$ cat config.mk
export PLATFORM = asap7
export DESIGN_NAME = timer_sequencer_flat
export DESIGN_NICKNAME = d
export VERILOG_FILES = /design/src/rtl/timer_sequencer_if.sv /design/src/rtl/timer_sequencer.sv /design/src/flat_wrapper.sv
export SDC_FILE = /design/constraint.sdc
export NUM_CORES = 1
export LEC_CHECK = 0
export ABC_AREA = 1
export BUFFER_PORTS_ARGS = -buffer_cell BUFx3_ASAP7_75t_R
export CAP_MARGIN = 5
export CORE_ASPECT_RATIO = 1.75
export CORE_MARGIN = 1.2
export CORE_UTILIZATION = 40
export CORNER = BC
export DETAILED_ROUTE_END_ITERATION = 7
export PLACE_DENSITY = 0.63
export RECOVER_POWER = 100
export SYNTH_ARGS = -nofsm -noshare
export SYNTH_HDL_FRONTEND = slang
export SYNTH_SLANG_ARGS = --single-unit
export TNS_END_PERCENT = 30
$ cat constraint.sdc
# times in ps, capacitances in fF
create_clock -name clk -period 340 [get_ports clk]
set_input_delay 51 -clock clk [delete_from_list [all_inputs] [get_ports clk]]
set_output_delay 51 -clock clk [all_outputs]
set_load 5 [all_outputs]
$ cat src/rtl/timer_sequencer_if.sv
// Bundle of mode-control signals between the countdown timer sequencer and
// the rest of the timer (buttons, programming block, digit driver).
interface timer_sequencer_if;
    logic        start_stop;    // single-cycle button pulse
    logic        toggle;        // single-cycle button pulse
    logic        programmed;    // level: value entry complete
    logic [15:0] progDigits;    // {min, sec} from the programming block
    logic [2:0]  currentState;  // active mode
    logic [15:0] digitsOut;     // display value {min, sec}
    logic        alarm;         // high while in ALARM
    logic        done;          // one-cycle pulse on RUN->ALARM

    // Environment side: drives buttons/programming data, observes the mode.
    modport master (
        output start_stop, toggle, programmed, progDigits,
        input  currentState, digitsOut, alarm, done
    );

    // Sequencer side.
    modport slave (
        input  start_stop, toggle, programmed, progDigits,
        output currentState, digitsOut, alarm, done
    );
endinterface

$ cat src/rtl/timer_sequencer.sv
// Top-level mode controller of the countdown timer: IDLE/PROG/RUN/PAUSE/ALARM
// sequencing, minute/second count with 1 Hz prescaler, display multiplexing.
//
// Handshake: there is no valid/ready pair here; start_stop and toggle are
// single-cycle pulses sampled on every rising clk edge, programmed is a level
// sampled only in PROG once the guard window has elapsed. Every state change
// becomes visible the cycle after the qualifying input.
module timer_sequencer #(
    parameter int TICK_DIV   = 50000000,
    parameter int ALARM_SECS = 30,
    parameter int PROG_GUARD = 3
) (
    input  logic              clk,
    input  logic              rst_n,
    timer_sequencer_if.slave  bus
);

    localparam int PW = ($clog2(TICK_DIV) < 1) ? 1 : $clog2(TICK_DIV);
    localparam int AW = ($clog2(ALARM_SECS + 1) < 1) ? 1 : $clog2(ALARM_SECS + 1);
    localparam int GW = ($clog2(PROG_GUARD + 1) < 1) ? 1 : $clog2(PROG_GUARD + 1);

    localparam logic [PW-1:0] PRESC_LAST = PW'(TICK_DIV - 1);
    localparam logic [AW-1:0] ALARM_END  = AW'(ALARM_SECS);
    localparam logic [GW-1:0] GUARD_INIT = GW'(PROG_GUARD);

    typedef enum logic [2:0] {
        S_IDLE  = 3'd0,
        S_PROG  = 3'd1,
        S_RUN   = 3'd2,
        S_PAUSE = 3'd3,
        S_ALARM = 3'd4
    } state_e;

    state_e        state_q, state_d;
    logic [7:0]    min_q, min_d;
    logic [7:0]    sec_q, sec_d;
    logic [PW-1:0] presc_q, presc_d;
    logic [GW-1:0] guard_q, guard_d;
    logic [AW-1:0] alarm_cnt_q, alarm_cnt_d;
    logic          done_q, done_d;

    logic          tick;
    logic [7:0]    dec_min;
    logic [7:0]    dec_sec;
    logic          dec_zero;
    logic          count_nonzero;
    logic [AW-1:0] alarm_cnt_inc;

    // Entered minutes/seconds above 59 are saturated rather than wrapped.
    function automatic logic [7:0] clamp59(input logic [7:0] v);
        return (v > 8'd59) ? 8'd59 : v;
    endfunction

    assign tick          = (presc_q == PRESC_LAST);
    assign count_nonzero = (min_q != 8'd0) || (sec_q != 8'd0);
    assign alarm_cnt_inc = alarm_cnt_q + 1'b1;

    // One-second decrement of the {min, sec} count, borrowing a minute at :00.
    always_comb begin
        dec_min = min_q;
        dec_sec = sec_q;
        if (sec_q != 8'd0) begin
            dec_sec = sec_q - 8'd1;
        end else if (min_q != 8'd0) begin
            dec_min = min_q - 8'd1;
            dec_sec = 8'd59;
        end
        dec_zero = (dec_min == 8'd0) && (dec_sec == 8'd0);
    end

    // Next-state and next-count logic for the mode FSM.
    always_comb begin
        state_d     = state_q;
        min_d       = min_q;
        sec_d       = sec_q;
        presc_d     = presc_q;
        guard_d     = guard_q;
        alarm_cnt_d = alarm_cnt_q;
        done_d      = 1'b0;

        case (state_q)
            S_IDLE: begin
                // toggle has priority over start_stop
                if (bus.toggle) begin
                    state_d = S_PROG;
                    guard_d = GUARD_INIT;
                end else if (bus.start_stop && count_nonzero) begin
                    state_d = S_RUN;
                    presc_d = '0;
                end
            end

            S_PROG: begin
                // guard window hides the programming block's stale level
                if (guard_q != '0) begin
                    guard_d = guard_q - 1'b1;
                end else if (bus.programmed) begin
                    min_d   = clamp59(bus.progDigits[15:8]);
                    sec_d   = clamp59(bus.progDigits[7:0]);
                    state_d = S_IDLE;
                end
            end

            S_RUN: begin
                if (tick) begin
                    // the decrement always lands; reaching 00:00 beats a pause
                    min_d   = dec_min;
                    sec_d   = dec_sec;
                    presc_d = '0;
                    if (dec_zero) begin
                        state_d     = S_ALARM;
                        done_d      = 1'b1;
                        alarm_cnt_d = '0;
                    end else if (bus.start_stop) begin
                        state_d = S_PAUSE;
                    end
                end else if (bus.start_stop) begin
                    // prescaler held so the partial second resumes later
                    state_d = S_PAUSE;
                end else begin
                    presc_d = presc_q + 1'b1;
                end
            end

            S_PAUSE: begin
                if (bus.toggle) begin
                    state_d = S_IDLE;
                    min_d   = 8'd0;
                    sec_d   = 8'd0;
                end else if (bus.start_stop) begin
                    state_d = S_RUN;
                end
            end

            S_ALARM: begin
                if (bus.start_stop || bus.toggle) begin
                    state_d = S_IDLE;
                    min_d   = 8'd0;
                    sec_d   = 8'd0;
                end else begin
                    presc_d = tick ? '0 : presc_q + 1'b1;
                    if (tick) begin
                        if (alarm_cnt_inc == ALARM_END) begin
                            state_d = S_IDLE;
                        end else begin
                            alarm_cnt_d = alarm_cnt_inc;
                        end
                    end
                end
            end

            default: begin
                // unreachable encodings recover to a cleared IDLE
                state_d = S_IDLE;
                min_d   = 8'd0;
                sec_d   = 8'd0;
                presc_d = '0;
            end
        endcase
    end

    // State, count and pulse registers with asynchronous clear.
    always_ff @(posedge clk or negedge rst_n) begin
        if (!rst_n) begin
            state_q     <= S_IDLE;
            min_q       <= 8'd0;
            sec_q       <= 8'd0;
            presc_q     <= '0;
            guard_q     <= '0;
            alarm_cnt_q <= '0;
            done_q      <= 1'b0;
        end else begin
            state_q     <= state_d;
            min_q       <= min_d;
            sec_q       <= sec_d;
            presc_q     <= presc_d;
            guard_q     <= guard_d;
            alarm_cnt_q <= alarm_cnt_d;
            done_q      <= done_d;
        end
    end

    assign bus.currentState = state_q;
    assign bus.digitsOut    = (state_q == S_PROG) ? bus.progDigits : {min_q, sec_q};
    assign bus.alarm        = (state_q == S_ALARM);
    assign bus.done         = done_q;

endmodule

$ cat src/flat_wrapper.sv
// flat-port wrapper written by rule: the top's interface ports become plain ports
module timer_sequencer_flat 
#(
    parameter int TICK_DIV   = 50000000,
    parameter int ALARM_SECS = 30,
    parameter int PROG_GUARD = 3
)
  (clk, rst_n, bus_start_stop, bus_toggle, bus_programmed, bus_progDigits, bus_currentState, bus_digitsOut, bus_alarm, bus_done);
  timer_sequencer_if bus_i ();
  input  logic clk;
  input  logic rst_n;
  input wire logic [$bits(bus_i.start_stop)-1:0] bus_start_stop;
  input wire logic [$bits(bus_i.toggle)-1:0] bus_toggle;
  input wire logic [$bits(bus_i.programmed)-1:0] bus_programmed;
  input wire logic [$bits(bus_i.progDigits)-1:0] bus_progDigits;
  output wire logic [$bits(bus_i.currentState)-1:0] bus_currentState;
  output wire logic [$bits(bus_i.digitsOut)-1:0] bus_digitsOut;
  output wire logic [$bits(bus_i.alarm)-1:0] bus_alarm;
  output wire logic [$bits(bus_i.done)-1:0] bus_done;
  assign bus_i.start_stop = bus_start_stop;
  assign bus_i.toggle = bus_toggle;
  assign bus_i.programmed = bus_programmed;
  assign bus_i.progDigits = bus_progDigits;
  assign bus_currentState = bus_i.currentState;
  assign bus_digitsOut = bus_i.digitsOut;
  assign bus_alarm = bus_i.alarm;
  assign bus_done = bus_i.done;
  timer_sequencer #(.TICK_DIV(TICK_DIV), .ALARM_SECS(ALARM_SECS), .PROG_GUARD(PROG_GUARD)) u_core (.clk(clk), .rst_n(rst_n), .bus(bus_i));
endmodule
* Word-level counts from Yosys, hierarchy flattened
Cells that the tools add are included.
Cells by class: add/sub/neg operators 5, order comparisons 2, equality and inequality tests 24, mux-type cells 49, bitwise logic cells 2, reduce and logical (&&, ||, !) cells 18
Operators by type and width (count):
- $mux W26 | 6
- $mux W8 | 14
- $pmux W26 S4 | 1
- $pmux W8 S5 | 2
- $mux W3 | 12
- $add A26 B1 Y26 const B | 1
- $eq A26 B26 Y1 const B | 1
- $mux W5 | 5
- $reduce_and A6 Y1 | 3
- $gt A8 B6 Y1 const B | 2
- $logic_not A8 Y1 | 2
- $mux W16 | 1
- $reduce_bool A8 Y1 | 2
- $sub A8 B1 Y8 const B | 2
- $pmux W3 S5 | 1
- $ne A2 B2 Y1 const B | 7
- $ne A2 B1 Y1 const B | 6
- $pmux W5 S2 | 1
- $eq A3 B2 Y1 const B | 2
- $ne A3 B1 Y1 const B | 2
- $ne A3 B2 Y1 const B | 2
- $reduce_bool A2 Y1 | 3
- $add A5 B1 Y5 const B | 1
- $eq A5 B5 Y1 const B | 1
- other kinds (14) | 20
Word-level totals: register bits 53, input port bits 21, output and inout port bits 21, word-level logic and storage cells 107

* Depth between registers and ports, before layout
depth after elaboration 8, mapped depth 14, mapped depth without buffers 13

* Least setup slack after synthesis
No wires, ideal clock.
path kind register -> register, start point register u_core.state_q[1] (netlist: u_core.bus.currentState[1]), end point register u_core.min_q[2], setup time 14.7 ps, data arrival time 285.6 ps, data required time 325.3 ps, slack 39.7 ps, stages on the path, launching flop included 11, buffers on the path 2, period minus slack after synthesis 300.3 ps, cells stage by stage DFFASRHQNx1 -> INVx1 -> OR3x1 -> INVx1 -> AND3x1 -> INVx1 -> AND3x1 -> BUFx2 -> NAND2x1 -> BUFx2 -> OA21x2
On the way: word-level cells in the longest chain between the ends 3, elaborated cells between the ends (all ways) 13, those cells by class eq/ne: 9; mux: 1; bitwise: 1; reduce/logical: 2
Ends and longest elaborated chain:
- start: declaration | line timer_sequencer.sv:34 | state_e state_q, state_d;
- start signal: assignment | line timer_sequencer.sv:173 | state_q <= state_d;
- $eq A3 B3 Y1 *
- net bus_alarm | line flat_wrapper.sv:18 | output wire logic [$bits(bus_i.alarm)-1:0] bus_alarm;
- $ne A2 B1 Y1 (no source line)
- $reduce_and A6 Y1 (no source line)
- end signal: assignment | line timer_sequencer.sv:174 | min_q <= min_d;
- end: declaration | line timer_sequencer.sv:35 | logic [7:0] min_q, min_d;
Mark *: on every way through the listed nets, which the timed path passes. The rest lies on a longest branch. A chain may end at the register's enable or synchronous reset.

* Worst setup path in the final report
start point register u_core.state_q[0] (netlist: u_core.bus.currentState[0]), end point register u_core.min_q[2]
On the way: word-level cells in the longest chain between the ends 3, elaborated cells between the ends (all ways) 13, those cells by class eq/ne: 9; mux: 1; bitwise: 1; reduce/logical: 2
Ends and longest elaborated chain:
- $eq A3 B3 Y1 (tied with other cells) | line timer_sequencer.sv:81 | case (state_q)
- $ne A2 B1 Y1 (no source line) (tied with other cells)
- $reduce_and A6 Y1 (no source line)
Several ways; a longest one is shown, not always the timed one.

==> results.ini <==
[floorplan]
die-width_um=12.0
num_io_pins=42
design.die.area_um2=231
start_util_pct=41.2
core.rowCount=61
core_um2=157
die_height_um=19.2

[global_routing]
grt_pass1_vias=4714
grt_max_degree=54
grtUsageTotal_pct=7.61
grt_pass1_wl_mm=2.30
overflow=0

[synthesis]
synthFlopType=DFFASRHQNx1
yosys_warnings=1
synth_area_leader_cell=DFFASRHQNx1
ys_seq_area_share_pct=31.0
synth_compound_area_share_pct=22.0
syn-cell-area_um2=64.8
synthSimpleGateAreaFrac_pct=36.8
yosys.area_share.xor_xnor_pct=1.48
synthDistinctLibCells=31
synth_seq_cells=53
syn_area_per_cell_um2=0.119
synthCells=545
synth_top_area_share_pct=31.0
synth_comb_area_leader=simple AND/OR/NAND/NOR gates
netlist_top_cells_area=DFFASRHQNx1, NAND2x1, NOR2x1, AO21x1, OAI21x1
synth_adder_area_share_pct=0
postSynth.asyncResetShare_pct=100

[timing]
period_needed_ps=325
finalHoldViolations=0
setup_viol=0
finalCritPeriodShare_pct=95.5
rsz0062_at_grt=no
holdWs_ps=25.5
fmax_mhz=3080
drv_slew=0
fin_skew_ps=4.38
slew_headroom_pct=40.7
setup-tns-final_ps=0
tightestPinTransition_ps=190

[finish]
num_antenna_cells=0
drive_above_1_share_pct=16.9
layout_commonest_cell=INVx1
most-common-layout-cells=INVx1, NAND2x1, NOR2x1
area_growth_pct=14.7
final_nets=660

[detailed_routing]
dr_wl_m4_um=79
drtIter0Drc=104
dr.pass1.iters=4
dr_wl_m3_um=863
routed_via_density=6.33
drt-total-wl_mm=1.43
drcViolationCount=0
wl_m2_um=454
ant_nets=0
vias=4821
wl_per_cell_um=1.88

[critical_path]
critPathArrivalTime_ps=362
rr_worst_depth=9
cp.required_ps=377
reg2reg_from=u_core.bus.currentState[0]
rrSetupSlack_ps=15
endpoint_kind=register
crit_type=register to register
crit_end=u_core.min_q[2]
startpoint_type=register
r2r-end=u_core.min_q[2]
cp_max_fo=13
startpoint=u_core.bus.currentState[0]

[pwr]
irDropWorstVdd_v=0.00658
power_density_nw_per_um2=20000
leakagePower_uw=0.0365

[clock_tree]
numCtsBuffers=5
cts_htree_levels=2
cts_tree=done
cts_buffer_depth=2
hold_buffers=0
clk_latency_ps=47
root_buffer=BUFx4
cts.sinks=53
clk_pin_slew_ps=25

[run]
max-cap-violations=0

[place]
routabilityCongestion=0.594
dpl.hpwl_mm=1.15
portBuffers=41

[worst_hold_path]
min_path_type=input port to register

[outcome]
status=completed

[cell usage after synthesis, types with 2 or more instances]
cell type / count
AO32x1: 3
OR2x2: 2
OA21x2: 15
BUFx3: 2
OR3x1: 2
DFFASRHQNx1: 53
AND4x1: 10
BUFx2: 12
NOR3x1: 9
OR4x1: 4
OAI21x1: 36
AOI21x1: 27
AND3x1: 44
AND2x2: 15
AOI22x1: 2
NAND3x1: 19
INVx1: 87
XOR2x2: 5
NOR2x1: 57
NAND2x1: 75
NOR2x2: 2
BUFx6f: 4
NAND2x2: 4
AO21x1: 49
[timing repair]
action	in CTS	in global routing
endpoints found under the setup margin	0	2
setup buffers	0	0
resized for setup	0	1
[metrics by stage]
step	worst slack (ps)	cell area, um^2	instances	total power, uW	utilization, %
after CTS	1.77	74.7	762	1510	47.4
after detailed placement	25.6	73.7	754	1380	46.8
after global placement	29.6	73.7	754	1370	46.8
after global routing	4.59	74.3	762	1540	47.2
final	15.3	74.3	762	1490	47.2
after floorplan	39.7	67.1	597	1210	-
[logic make-up (layout without fill, tap and decap cells)]
group                  count (synthesis)  in the layout
AND/OR/NAND/NOR                      243            243
AO/OA/AOI/OAI                        135            135
buffers and inverters                107            150
flip-flops                            53             53
XOR/XNOR                               6              6
other                                  1             53
[worst min-delay path by stage]
stage          cells past startpoint                    endpoint          startpoint  slack [ps]
2_1_floorplan                      0       u_core.alarm_cnt_q[0]               rst_n          34
3_3_place_gp                       1          u_core.presc_q[18]  u_core.presc_q[18]          39
3_5_place_dp                       1          u_core.presc_q[18]  u_core.presc_q[18]          39
4_1_cts                            1           u_core.presc_q[5]               rst_n          22
5_1_grt                            3  u_core.bus.currentState[0]          bus_toggle          25
6_report                           3  u_core.bus.currentState[0]          bus_toggle          25
[critical path, stage by stage (launching register included)]
cell         delay, ps
DFFASRHQNx1         54
INVx1               13
OR3x1               34
INVx1               29
AND3x1              28
INVx1                9
AND3x1              30
NAND2x1             46
BUFx2               39
OA21x2              24
[sequential cells by signal (all words and copies together) (netlist names)]
register and count:
u_core.presc_q 26, u_core.min_q 8, u_core.sec_q 8, u_core.alarm_cnt_q 5
u_core.bus.currentState 3, u_core.guard_q 2, u_core.bus.done 1
[routing by layer]
layer / global-route usage [%] / part of all wire (%) / vias up
M1: - / - / 1910
M7: 0 / 0 / -
M2: 13.5 / 32 / 2676
M6: 0 / 0 / 0
M3: 19.7 / 60 / 204
M5: 1.70 / 2.6 / 0
M4: 1.24 / 5.5 / 31
[layout make-up]
class,instances,area (um^2)
Clock inverter,3,0.510
Sequential cell,53,20.1
Multi-Input combinational cell,384,39.0
Tie cell,53,2.32
Clock buffer,5,0.510
Fill cell,921,83.1
Inverter,88,3.89
Tap cell,122,3.56
Timing Repair Buffer,54,4.42
[where the power goes]
| group | leakage, uW | total, uW | switching, uW | internal, uW |
|---|---|---|---|---|
| Sequential | 0.00554 | 273 | 44.1 | 229 |
| Clock | 0.000621 | 133 | 89.7 | 43.3 |
| Combinational | 0.0303 | 1080 | 686 | 393 |
Power figures use the tool's default switching activity.
